--- config.mk ---
export PLATFORM = ihp-sg13g2
export DESIGN_NAME = cpu_sequencer
export DESIGN_NICKNAME = d
export VERILOG_FILES = /design/src/rtl/cpu_sequencer.sv
export SDC_FILE = /design/constraint.sdc
export NUM_CORES = 1
export LEC_CHECK = 0
export BUFFER_PORTS_ARGS = -buffer_cell sg13g2_buf_2
export CELL_PAD_IN_SITES_DETAIL_PLACEMENT = 0
export CELL_PAD_IN_SITES_GLOBAL_PLACEMENT = 1
export CORE_UTILIZATION = 41
export DETAILED_ROUTE_END_ITERATION = 6
export PLACE_DENSITY = 0.79
export SYNTH_ARGS = -nofsm -noshare
export SYNTH_HDL_FRONTEND = slang
export SYNTH_SLANG_ARGS = --single-unit
--- constraint.sdc ---
create_clock -name Clk -period 1.5 [get_ports Clk]
set_clock_uncertainty 0.15 [all_clocks]
set_input_delay 0.15 -clock Clk [delete_from_list [all_inputs] [get_ports Clk]]
set_output_delay 0.15 -clock Clk [all_outputs]
set_load 0.1 [all_outputs]
--- src/rtl/cpu_sequencer.sv ---
// rtl/cpu_sequencer.sv - multi-cycle control sequencer for the 16-bit CPU datapath
module cpu_sequencer #(
    parameter int MEM_TIMEOUT = 16,
    parameter int CNT_W       = 16
) (
    input  logic             Clk,
    input  logic             Rst,
    input  logic [15:0]      Instr2ctrl,
    input  logic             MemReady,
    output logic             Branch,
    output logic             JumpControl,
    output logic             MemRead,
    output logic             MemWrite,
    output logic [1:0]       WriteControl,
    output logic [1:0]       ALUOperation,
    output logic             ALUSrc,
    output logic             RegWrite,
    output logic [1:0]       WndSelect,
    output logic             PCWrite,
    output logic             Halted,
    output logic             Fault,
    output logic [CNT_W-1:0] RetireCount,
    output logic [2:0]       State
);

    typedef enum logic [2:0] {
        FETCH  = 3'd0,
        DECODE = 3'd1,
        EXEC   = 3'd2,
        MEM    = 3'd3,
        HALT   = 3'd4
    } state_t;

    localparam int TW = $clog2(MEM_TIMEOUT + 1);

    state_t           state, state_next;
    logic [15:0]      ir;
    logic [3:0]       opcode;
    logic [1:0]       wnd;
    logic [CNT_W-1:0] retire_cnt;
    logic             fault;
    logic [TW-1:0]    tmo_cnt;
    logic             retire;
    logic             tmo_hit;
    logic             is_load, is_store, is_halt;
    logic             unused_ir_bits;

    assign opcode   = ir[15:12];
    assign is_load  = (opcode == 4'b0000);
    assign is_store = (opcode == 4'b0001);
    assign is_halt  = (opcode == 4'b0011);

    // Operand fields are consumed by the datapath straight from the instruction bus.
    assign unused_ir_bits = ^ir[11:2];

    always_comb begin
        state_next   = state;
        Branch       = 1'b0;
        JumpControl  = 1'b0;
        MemRead      = 1'b0;
        MemWrite     = 1'b0;
        WriteControl = 2'b00;
        ALUOperation = 2'b00;
        ALUSrc       = 1'b0;
        RegWrite     = 1'b0;
        PCWrite      = 1'b0;
        retire       = 1'b0;
        tmo_hit      = 1'b0;
        case (state)
            FETCH: state_next = DECODE;
            DECODE: begin
                if (is_load || is_store) state_next = MEM;
                else if (is_halt)        state_next = HALT;
                else                     state_next = EXEC;
            end
            EXEC: begin
                PCWrite    = 1'b1;
                retire     = 1'b1;
                state_next = FETCH;
                casez (opcode)
                    4'b0010: JumpControl = 1'b1;
                    4'b0100: begin
                        Branch       = 1'b1;
                        ALUOperation = 2'b01;
                    end
                    4'b1000: begin
                        ALUOperation = ir[1:0];
                        WriteControl = 2'b01;
                        RegWrite     = 1'b1;
                    end
                    4'b1001: begin
                        WriteControl = 2'b10;
                        RegWrite     = 1'b1;
                    end
                    4'b1010: begin
                        WriteControl = 2'b11;
                        RegWrite     = 1'b1;
                    end
                    4'b11??: begin
                        ALUOperation = ir[13:12];
                        ALUSrc       = 1'b1;
                        WriteControl = 2'b01;
                        RegWrite     = 1'b1;
                    end
                    default: ;
                endcase
            end
            MEM: begin
                MemRead  = is_load;
                MemWrite = is_store;
                if (MemReady) begin
                    RegWrite   = is_load;
                    PCWrite    = 1'b1;
                    retire     = 1'b1;
                    state_next = FETCH;
                end else if (tmo_cnt == TW'(MEM_TIMEOUT - 1)) begin
                    // Last strobed cycle: the counter reaches MEM_TIMEOUT at this edge.
                    tmo_hit    = 1'b1;
                    state_next = HALT;
                end
            end
            HALT: state_next = HALT;
            default: state_next = FETCH;
        endcase
    end

    always_ff @(posedge Clk) begin
        if (!Rst) begin
            state      <= FETCH;
            ir         <= '0;
            wnd        <= 2'b00;
            retire_cnt <= '0;
            fault      <= 1'b0;
            tmo_cnt    <= '0;
        end else begin
            state <= state_next;
            if (state == FETCH) ir <= Instr2ctrl;
            if (retire) retire_cnt <= retire_cnt + CNT_W'(1);
            if (tmo_hit) fault <= 1'b1;
            if (state == DECODE)
                tmo_cnt <= '0;
            else if (state == MEM && !MemReady)
                tmo_cnt <= tmo_cnt + TW'(1);
            if (state == EXEC && opcode == 4'b1011) wnd <= ir[1:0];
        end
    end

    assign WndSelect   = wnd;
    assign RetireCount = retire_cnt;
    assign Fault       = fault;
    assign Halted      = (state == HALT);
    assign State       = state;

endmodule

Yosys cells after proc, flatten, opt, wreduce, memory -nomap -nowiden. Index checks and enable logic that the tools add are counted.

Register bits after elaboration: 43. Input bits: 19. Word-level logic and storage cells: 58.

Add/sub/neg operators: 2. Equality and inequality tests: 15. Muxes and demuxes: 25. Bitwise logic cells: 1. Reduce and logical (&&, ||, !) cells: 9.

Operator list (count): 16-bit by 1-bit adder with 16-bit output, second input constant (1); 4-bit == test, second input constant (4); 1-bit two-way mux (14); 3-bit two-way mux (4); 2-bit one-hot mux with 3 select lines (2); 3-bit one-hot mux with 4 select lines (1); 4-bit by 2-bit == test with 1-bit output, second input constant (2); 3-bit by 2-bit == test with 1-bit output, second input constant (2); 5-bit by 1-bit adder with 5-bit output, second input constant (1); 5-bit by 4-bit == test with 1-bit output, second input constant (1); 4-bit by 1-bit == test with 1-bit output, second input constant (1); 4-bit by 3-bit == test with 1-bit output, second input constant (1); 4-bit logical NOT (1); 2-bit two-way mux (2); 1-bit one-hot mux with 2 select lines (2); 2-bit OR reduction (2); 4-bit OR reduction (1); 3-bit by 1-bit == test with 1-bit output, second input constant (1); 3-bit == test, second input constant (1); 3-bit logical NOT (1); 3-bit inequality test, second input constant (1); 2-bit == test, second input constant (1); 1-bit logical AND (2); 1-bit logical NOT (1); other kinds (2) (2).

Logic depth before layout (Yosys ltp). Gate-level depths: netlist of the first run.

Word-level depth: 4. Mapped depth: 5.

Worst setup path after synthesis of the first run. OpenSTA, ideal clock, no wires.

Path kind: register -> output. Start point: reg state[1], in the netlist State[1]. End point: out JumpControl. Arrival: 2.190 ns. Required time: 1.200 ns. Path slack: -0.990 ns. Stages on the path, launching flop included: 4. Path through: dfrbpq_1 > nor2b_2 > nand2b_1 > nor4_1.

Longest elaborated chain between the ends: 2.

Ends and longest elaborated chain: start: declaration (line 36) `state_t state, state_next;`; start signal: assignment (line 136) `state <= state_next;`; 3-bit by 2-bit == test with 1-bit output (line 69) `case (state)`; 1-bit two-way mux (line 69); end: declaration (line 11) `output logic JumpControl,`.

Every way passes these cells.

Worst setup path in the final report of the first run.
Start point: reg ir[15]. End point: out RegWrite.

Longest elaborated chain between the ends: 4.

Ends and longest elaborated chain: start: declaration (line 37) `logic [15:0] ir;`; start signal: assignment (line 137) `if (state == FETCH) ir <= Instr2ctrl;`; 4-bit == test or 2-bit == test (tied branches) (line 80) `casez (opcode)`; 4-bit OR reduction (no line); 1-bit two-way mux (line 80); 1-bit one-hot mux with 2 select lines * (line 69); end: declaration (line 17) `output logic RegWrite,`.

Every way passes the cells marked *; elsewhere a longest branch is shown, timed or not.

==> results of run 1 <==
cells in the mapped netlist (all sizes together) (2+ instances only):
| cell | count | area, um^2 |
|---|---|---|
| nor2b | 3 | 30.8 |
| and2 | 11 | 99.8 |
| nand3 | 4 | 36.3 |
| xor2 | 2 | 29.0 |
| mux2 | 6 | 109 |
| dfrbpq | 33 | 1620 |
| nand2b | 10 | 90.7 |
| buf | 9 | 72.6 |
| inv | 13 | 70.8 |
| nor2 | 22 | 160 |
| a21oi | 19 | 172 |
| nand2 | 10 | 72.6 |
| a22oi | 2 | 21.7 |
| or2 | 5 | 45.4 |
| o21ai | 12 | 109 |
| nor4 | 6 | 87.1 |
| nand4 | 9 | 98.0 |
| nor3 | 12 | 109 |
| xnor2 | 9 | 131 |
| or3 | 8 | 103 |
kinds of logic (layout without fill, tap and decap cells):
family / Yosys count / count (layout) / synth area share [%]
flip-flops: 33 / 33 / 48.6
other: 1 / 33 / 0.218
multiplexers: 6 / 6 / 3.27
XOR/XNOR: 11 / 11 / 4.80
AND/OR/NAND/NOR: 104 / 104 / 29.7
AO/OA/AOI/OAI: 33 / 33 / 9.11
buffers and inverters: 22 / 94 / 4.31
flip-flops by register name, indices dropped and copies added (netlist names):
| signal | flops |
|---|---|
| WndSelect | 2 |
| RetireCount | 16 |
| ir | 6 |
| State | 3 |
| Fault | 1 |
| tmo_cnt | 5 |
critical path: cells and delay by family (launching register included):
family / cells / cell delay (ns)
AOI/OAI and AO/OA: 2 / 0.21
buffers and inverters: 2 / 0.24
DFF: 1 / 0.22
and+or+nand+nor: 1 / 0.21
final cells by class:
cell class	instances	area [um^2]	share of cell area [%]
clock buffers	9	131	2.86
clock inverters	7	38.1	0.834
inverters	13	72.6	1.59
multi-input cells	154	1630	35.7
flip-flops and latches	33	1630	35.6
tie cells	33	240	5.24
repair buffers	65	831	18.2
through the flow:
| step | util (%) | setup TNS (ns) | hold WS [ns] | cell area, um^2 |
|---|---|---|---|---|
| after floorplan | - | -1.09 | 0.106 | 3620 |
| after global placement | 54.1 | 0 | 0.121 | 4220 |
| after detailed placement | 54.1 | 0 | 0.127 | 4220 |
| after CTS | 58.1 | 0 | 0.0543 | 4530 |
| after global routing | 58.6 | -0.0579 | 0.0669 | 4570 |
| final | 58.6 | 0 | 0.0622 | 4570 |
layout by cell type (no fill, tap or decap), types with 2 or more instances in the layout:
cell type,Yosys,final
buf_2,0,35
tiehi,1,33
dfrbpq_1,33,28
inv_1,13,19
nor2_1,22,19
a21oi_1,19,18
buf_1,8,13
o21ai_1,12,12
and2_1,11,11
buf_4,1,11
nand2b_1,10,10
nand2_1,10,10
xnor2_1,9,9
nand4_1,9,9
nor3_1,12,8
or3_1,7,7
dlygate4sd3_1,0,7
mux2_1,6,6
dfrbpq_2,0,5
or2_1,5,5
nor3_2,0,4
nor4_2,2,4
nand3_1,4,4
buf_8,0,4
buf_16,0,4
nor2b_2,1,3
nor2_2,0,3
a22oi_1,2,2
nor4_1,4,2
xor2_1,2,2
path summary, 6_finish.rpt:
kind / slack [ns] / end / cells after the start
max: 0.1 / RegWrite / 5
min: 0.06 / tmo_cnt[1] / 4
max reg2reg: 0.13 / RetireCount[8] / 6
min reg2reg: 0.13 / Fault / 2
metal layers:
layer	global-route usage (%)	part of all wire (%)
Metal3	9.11	45
Metal2	15.8	54
Metal4	0	0.79
Metal5	0	0
power by group:
part           switching, mW  internal (mW)  total (mW)
Clock                  0.218          0.233       0.452
Combinational          0.221          0.135       0.356
Sequential            0.0358           1.24        1.28
Total                  0.475           1.61        2.09
timing repair:
item | CTS | global route
endpoints found under the hold margin | 6 | 0
resized for setup | 3 | 7
setup endpoints to repair | 4 | 4
pin swaps | 0 | 1
hold buffers | 7 | 0
setup buffers | 2 | 0
==> results.py, run 1 <==
metrics = {
    "grt": {
        "grt_usage_pct": 6.01,
        "first_global_vias": 1748,
        "grt_max_degree": 9,
        "antenna_found_initial": 0,
        "grt_pass1_wl_mm": 10.3,
        "grt-ovfl-total": 0,
    },
    "timing": {
        "drv_fanout": 0,
        "finalHoldViolations": 0,
        "fmax_ghz": 0.712,
        "slew_viol_final": 0,
        "finalSetupViolCount": 0,
        "setup_slack_ns": 0.0960,
        "fin_crit_ns": 1.40,
        "worst_pin_slew_ns": 0.396,
        "period_share_pct": 93.6,
        "slew_headroom_pct": 84.2,
        "rsz0062_at_grt": "yes",
    },
    "drt": {
        "drt_wl_total_mm": 6.44,
        "antenna_left": 0,
        "vias": 1665,
        "wl_metal2_mm": 3.50,
        "routed-wl-metal3_mm": 2.89,
        "viasPerCell": 5.30,
        "first_iter_violations": 59,
        "wl_metal4_um": 51,
        "routedWlPerCell_um": 20.5,
        "dr.pass1.iters": 4,
        "drc": 0,
    },
    "cts": {
        "h-tree-depth": 3,
        "insertion_delay_ns": 0.22,
        "cts_tree": "done",
        "clockBufferDepth": 2,
        "root_buffer": "buf_4",
        "clock_sinks": 33,
        "path_clk_slew_ns": 0.04,
        "cts_buffers": 9,
    },
    "placement": {
        "port_buffers": 42,
        "dp_slack_ns": 0.157,
        "dp.cells": 289,
        "dp_hpwl_mm": 4.93,
        "gp_congestion": 0.489,
    },
    "die": {
        "die_x_um": 125,
        "tap_cells": 0,
        "io_pins": 53,
        "num_rows": 23,
        "die_h_um": 125,
        "die_area_mm2": 0.0156,
        "start_util_pct": 42.6,
        "core_mm2": 0.00780,
    },
    "yosys": {
        "avgSynthCellArea_um2": 15.8,
        "ys_types": 29,
        "ys_seq_area_share_pct": 48.6,
        "synth_area_mm2": 0.00333,
        "synth_cells": 210,
        "synth-main-ff-cell": "dfrbpq_1",
        "ys_ff_latch": 33,
        "yosysWarnings": 1,
    },
    "worst_setup_path": {
        "path_cells": "inv_1 > nor4_2 > a21oi_1 > o21ai_1 > buf_8",
        "crit_start": "ir[15]",
        "critPathMaxStageDelay_ns": 0.22,
        "crit_fanout": 5,
        "cp_data_required_time_ns": 1.20,
        "reg2reg_from": "State[1]",
        "startpoint_type": "flop",
        "endpoint_kind": "output port",
        "worstSetupPathType": "flop to output port",
        "arrival_ns": 1.10,
        "slowest_stage": "dfrbpq_1",
    },
    "hold_path": {
        "hold_class": "input pin to flop",
        "hold_start": "MemReady",
    },
    "layout": {
        "post_layout_nonfiller_instances": 314,
        "nNetsFinal": 328,
        "fillers": 433,
        "final_layout_size_suffix_gt1_share_pct": 24.2,
        "num_antenna_cells": 0,
        "areaGrowthSynthToFinish_pct": 37.4,
    },
    "outcome": {
        "run_status": "completed",
    },
    "power_and_ir_drop": {
        "powerDensity_mw_per_mm2": 456,
        "worst_ir_drop_vdd_v": 0.00362,
        "leakagePower_nw": 227,
        "finalPower_mw": 2.09,
    },
    "run": {
        "cap_viol_max_count": 0,
    },
}
Power figures use the tool's default switching activity.
==> run 2: changes to the inputs <==
--- a/config.mk
+++ b/config.mk
@@ -10,7 +10,7 @@
 export CELL_PAD_IN_SITES_GLOBAL_PLACEMENT = 1
 export CORE_UTILIZATION = 41
 export DETAILED_ROUTE_END_ITERATION = 6
-export PLACE_DENSITY = 0.79
+export PLACE_DENSITY_LB_ADDON = 0.15
 export SYNTH_ARGS = -nofsm -noshare
 export SYNTH_HDL_FRONTEND = slang
 export SYNTH_SLANG_ARGS = --single-unit
==> run 2 against run 1 <==
  * Non-clock buffer count rose by 1
  * Critical path depth unchanged
  * Sequential power barely moved
  * Design area fell by 0.44%
  * Core utilization down 0.26 points
  * First-iteration DRC count grew 54%
  * Highest routed layer unchanged
  * Global-route usage decreased by 0.19 points
  * Hold slack got worse by 0.0034 ns
  * Fmax about the same
==> results.py, run 2 (synthesis gave the netlist of run 1 again) <==
metrics = {
    "outcome": {
        "run_status": "completed",
    },
    "placement": {
        "gp_congestion": 0.467,
        "placed_area_mm2": 0.00420,
        "port_buffers": 42,
        "dp_hpwl_mm": 4.69,
        "dp.cells": 290,
    },
    "worst_setup_path": {
        "ff2ff_path_depth": 7,
        "worstSetupPathType": "flop to output port",
        "cp_num_buf_inv": 2,
        "endpoint_kind": "output port",
        "critPathMaxStageDelay_ns": 0.22,
        "cp_top_family": "simple AND/OR/NAND/NOR gates",
        "slowest_stage": "dfrbpq_2",
        "path_cells": "buf_2 > or4_1 > o21ai_1 > nor2b_2 > buf_4",
        "reg2reg_slack_ns": 0.13,
        "reg2reg_from": "State[1]",
        "startpoint_type": "flop",
        "crit_fanout": 6,
        "rr_endpoint": "RetireCount[6]",
        "arrival_ns": 1.10,
        "cp_data_required_time_ns": 1.20,
    },
    "timing": {
        "finalHoldViolations": 0,
        "slew_headroom_pct": 85.0,
        "finalSetupViolCount": 0,
        "period_share_pct": 93.6,
        "drv_fanout": 0,
        "worst_pin_slew_ns": 0.376,
        "fmax_ghz": 0.712,
        "rsz0062_at_grt": "yes",
        "slew_viol_final": 0,
        "tns_ns": 0,
        "fin_crit_ns": 1.40,
    },
    "hold_path": {
        "hold_end": "RetireCount[14]",
        "hold_start": "Rst",
        "holdPathStages": 3,
        "hold_class": "input pin to flop",
    },
    "power_and_ir_drop": {
        "p_sw_mw": 0.472,
        "sequentialPowerShare_pct": 61.5,
        "finalPower_mw": 2.08,
        "combPwrFrac_pct": 16.7,
        "clock_power_share_pct": 21.8,
        "p_int_mw": 1.60,
        "worst_ir_drop_vdd_v": 0.00876,
        "powerDensity_mw_per_mm2": 456,
        "leakagePower_nw": 227,
        "swShare_pct": 22.7,
    },
    "layout": {
        "final_area_mm2": 0.00455,
        "fillers": 438,
        "final_common_cell": "buf_2",
        "largest_reg_flops": 16,
        "final_layout_size_suffix_gt1_share_pct": 24.4,
        "nNetsFinal": 329,
        "num_antenna_cells": 0,
        "post_layout_nonfiller_instances": 315,
        "areaGrowthSynthToFinish_pct": 36.8,
        "layout_common_cells": "36 x buf_2, 33 x tiehi, 28 x dfrbpq_1, 19 x nor2_1",
        "final_util_pct": 58.3,
    },
    "drt": {
        "first_iter_violations": 91,
        "drt_wl_total_mm": 6.08,
        "routedWlPerCell_um": 19.3,
        "wl_metal4_um": 70,
        "antenna_left": 0,
        "dr.pass1.iters": 4,
        "vias": 1599,
        "viasPerCell": 5.08,
        "wl_metal2_mm": 3.59,
        "routed-wl-metal3_mm": 2.41,
        "drc": 0,
    },
    "run": {
        "cap_viol_max_count": 0,
    },
    "die": {
        "core_mm2": 0.00780,
        "die_x_um": 125,
        "die_h_um": 125,
        "die_area_mm2": 0.0156,
        "num_rows": 23,
        "start_util_pct": 42.6,
        "io_pins": 53,
        "tap_cells": 0,
    },
    "grt": {
        "grt_pass1_wl_mm": 9.99,
        "first_global_vias": 1661,
        "grt_usage_pct": 5.82,
        "antenna_found_initial": 0,
        "grt-ovfl-total": 0,
        "grt_max_degree": 9,
    },
    "cts": {
        "insertion_delay_ns": 0.22,
        "cts_buffers": 9,
        "root_buffer": "buf_4",
        "path_clk_slew_ns": 0.04,
        "h-tree-depth": 3,
        "clockBufferDepth": 2,
        "cts_tree": "done",
        "clock_sinks": 33,
    },
}
==> run 2: area by class of cell <==
class / instances / area (um^2) / share of cell area (%)
Clock buffer: 9 / 131 / 2.87
Clock inverter: 7 / 38.1 / 0.837
Inverter: 13 / 74.4 / 1.63
Multi-Input combinational cell: 154 / 1630 / 35.8
Sequential cell: 33 / 1630 / 35.7
Tie cell: 33 / 240 / 5.26
Timing Repair Buffer: 66 / 813 / 17.9
==> run 2: worst max path at each step <==
stage	cells after the start	endpoint	startpoint	slack (ns)
after floorplan	5	RegWrite	State[0]	-0.29
after global placement	6	RetireCount[6]	RetireCount[4]	0.21
after detailed placement	6	RetireCount[6]	RetireCount[4]	0.21
after CTS	6	RegWrite	State[1]	0.006
after global routing	6	RegWrite	State[1]	-0.007
final	5	ALUOperation[0]	ir[13]	0.1
==> run 2: routing by layer <==
layer   track usage (%)  share of wire, %
Metal2             15.8                59
Metal3             8.45                40
Metal4                0               1.2
Metal5                0                 0
==> run 2: power by group through the flow <==
stage,clock [mW],combinational (mW),sequential (mW)
floorplan,0,0.194,1.33
global placement,0,0.323,1.29
detailed placement,0,0.323,1.29
CTS,0.472,0.338,1.27
global route,0.515,0.377,1.28
finish,0.453,0.347,1.28
==> run 2: per-stage QoR <==
step | hold slack (ns) | setup slack (ns)
floorplan | 0.106 | -0.293
global placement | 0.132 | 0.208
detailed placement | 0.136 | 0.208
CTS | 0.0461 | 0.00610
global route | 0.0402 | -0.00709
finish | 0.0588 | 0.0962
==> run 2: worst reg2reg max path, stage by stage, from the launching register on <==
cell	delay (ns)
dfrbpq_2	0.19
nor2b_2	0.10
buf_1	0.16
nand4_1	0.19
buf_1	0.18
buf_1	0.11
o21ai_1	0.09
a21oi_1	0.08
==> run 2: timing repair <==
| item | 4_1_cts | 5_1_grt |
|---|---|---|
| setup endpoints to repair | 5 | 4 |
| endpoints found under the hold margin | 6 | 0 |
| hold buffers | 6 | 0 |
| resized for setup | 4 | 9 |
| setup buffers | 1 | 2 |
| pin swaps | 0 | 2 |
==> run 3: changes to the inputs <==
--- a/config.mk
+++ b/config.mk
@@ -9,6 +9,7 @@
 export CELL_PAD_IN_SITES_DETAIL_PLACEMENT = 0
 export CELL_PAD_IN_SITES_GLOBAL_PLACEMENT = 1
 export CORE_UTILIZATION = 41
+export CTS_BUF_LIST = sg13g2_buf_16
 export DETAILED_ROUTE_END_ITERATION = 6
 export PLACE_DENSITY_LB_ADDON = 0.15
 export SYNTH_ARGS = -nofsm -noshare
==> run 3 against run 2 <==
  * Sequential share of layout area shrank 1.2 points
  * Critical endpoint unchanged
  * Critical path depth unchanged
  * Power rose by 36%
  * Register-to-register slack better by 0.06 ns
  * Hold slack worse by 0.045 ns
  * Non-clock buffer count decreased by 8
  * Wire length decreased by 2.0%
  * Die area did not move
  * Flip-flop and latch count is the same
  * First-iteration DRC count fell by 37%
  * Core utilization increased by 1.8 points
==> results.py, run 3 (synthesis gave the netlist of run 1 again) <==
metrics = {
    "hold_path": {
        "hold_start": "Instr2ctrl[0]",
        "holdPathStages": 3,
        "hold_end": "ir[0]",
        "hold_class": "input pin to flop",
    },
    "placement": {
        "gp_congestion": 0.467,
        "dp_hpwl_mm": 4.69,
        "port_buffers": 42,
    },
    "grt": {
        "antenna_found_initial": 0,
        "grt_usage_pct": 5.74,
        "grt_use_metal3_pct": 8.22,
        "busiest_layer": "Metal2",
        "grt-ovfl-total": 0,
        "grt_max_degree": 9,
        "grt_pass1_wl_mm": 9.91,
        "first_global_vias": 1648,
        "metal2_usage_pct": 15.7,
        "use_metal4_pct": 0,
    },
    "worst_setup_path": {
        "path_cells": "buf_1 > or4_1 > o21ai_1 > nor2b_2 > buf_2",
        "reg2reg_slack_ns": 0.19,
        "startpoint_type": "flop",
        "ff2ff_path_depth": 6,
        "critPathMaxStageDelay_ns": 0.22,
        "cp_data_required_time_ns": 1.20,
        "endpoint_kind": "output port",
        "worstSetupPathType": "flop to output port",
        "crit_fanout": 6,
        "rr_endpoint": "RetireCount[6]",
        "arrival_ns": 1.13,
        "reg2reg_from": "RetireCount[4]",
        "slowest_stage": "dfrbpq_1",
    },
    "timing": {
        "fmax_ghz": 0.700,
        "slew_headroom_pct": 84.9,
        "finalHoldViolations": 0,
        "slew_viol_final": 0,
        "tns_ns": 0,
        "drv_fanout": 0,
        "rsz0062_at_grt": "yes",
        "fin_crit_ns": 1.43,
        "finalSetupViolCount": 0,
        "period_share_pct": 95.2,
        "worst_pin_slew_ns": 0.379,
    },
    "drt": {
        "dr.pass1.iters": 4,
        "viasPerCell": 5.07,
        "vias": 1556,
        "drt_wl_total_mm": 5.96,
        "first_iter_violations": 57,
        "drc": 0,
        "antenna_left": 0,
        "routedWlPerCell_um": 19.4,
    },
    "power_and_ir_drop": {
        "powerDensity_mw_per_mm2": 600,
        "leakagePower_nw": 222,
        "worst_ir_drop_vdd_v": 0.00556,
        "finalPower_mw": 2.81,
    },
    "die": {
        "io_pins": 53,
        "num_rows": 23,
        "die_h_um": 125,
        "core_mm2": 0.00780,
        "tap_cells": 0,
        "start_util_pct": 42.6,
        "die_area_mm2": 0.0156,
        "die_x_um": 125,
    },
    "layout": {
        "final_common_cell": "buf_2",
        "num_antenna_cells": 0,
        "layout_common_cells": "38 x buf_2, 33 x tiehi, 30 x dfrbpq_1, 19 x inv_1, 19 x nor2_1",
        "final_layout_size_suffix_gt1_share_pct": 23.8,
        "areaGrowthSynthToFinish_pct": 41.1,
        "nNetsFinal": 321,
        "largest_reg_flops": 16,
    },
    "cts": {
        "clock_sinks": 33,
        "clockBufferDepth": 2,
        "cts_tree": "done",
        "cts_buffers": 9,
        "h-tree-depth": 3,
        "path_clk_slew_ns": 0.02,
        "root_buffer": "buf_16",
        "insertion_delay_ns": 0.16,
    },
    "run": {
        "cap_viol_max_count": 0,
    },
    "outcome": {
        "run_status": "completed",
    },
}
[run 3: cell types whose count changed in the layout (fill, tap and decap cells not counted), sizes merged]
| cell | previous run | this run |
|---|---|---|
| buf | 69 | 67 |
| dlygate4sd3 | 6 | 0 |
[run 3: critical path: cells and delay by family (launching register included)]
kind	cells	cell delay (ns)
buf+inv	2	0.36
compound gates	1	0.05
simple gates	2	0.34
flops	1	0.22
[run 3: how the worst max path moves through the flow]
stage	end	from	cells after the start	slack (ns)
5_1_grt	ALUOperation[0]	ir[13]	5	-0.004
6_report	ALUOperation[0]	ir[13]	5	0.07
2_1_floorplan	RegWrite	State[0]	5	-0.29
3_3_place_gp	RetireCount[6]	RetireCount[4]	6	0.21
3_5_place_dp	RetireCount[6]	RetireCount[4]	6	0.21
4_1_cts	RegWrite	State[1]	6	0.05
[run 3: metrics by stage]
stage          setup slack, ns  utilization, %  cells  hold WS (ns)  instance area (um^2)
2_1_floorplan           -0.293               -    242         0.106                  3620
3_3_place_gp             0.208            53.8    290         0.132                  4200
3_5_place_dp             0.208            53.8    290         0.136                  4200
4_1_cts                 0.0485            59.6    306       0.00282                  4650
5_1_grt               -0.00354            60.1    307       0.00775                  4690
6_report                0.0724            60.1    307        0.0134                  4690
[run 3: layout make-up]
cell class                 instances  area (um^2)
fill                             434         3110
sequential                        33         1620
multi-input combinational        154         1620
timing repair buffer              58          689
clock buffer                       9          408
tie                               33          240
inverter                          13         72.6
clock inverter                     7         38.1
[run 3: routing by layer]
metal	routed length, um	up-vias
Metal1	-	903
Metal4	53	0
Metal2	3560	643
Metal3	2340	10
Metal5	0	-
[run 3: repair_timing]
action | in CTS | in global routing
gates resized for setup | 0 | 6
hold buffers | 0 | 0
setup endpoints to repair | 0 | 4
setup buffers | 0 | 1
[run 3: power by group]
| group | switching [mW] | internal (mW) |
|---|---|---|
| Sequential | 0.0335 | 1.25 |
| Clock | 0.319 | 0.883 |
| Combinational | 0.215 | 0.117 |
| Total | 0.568 | 2.25 |
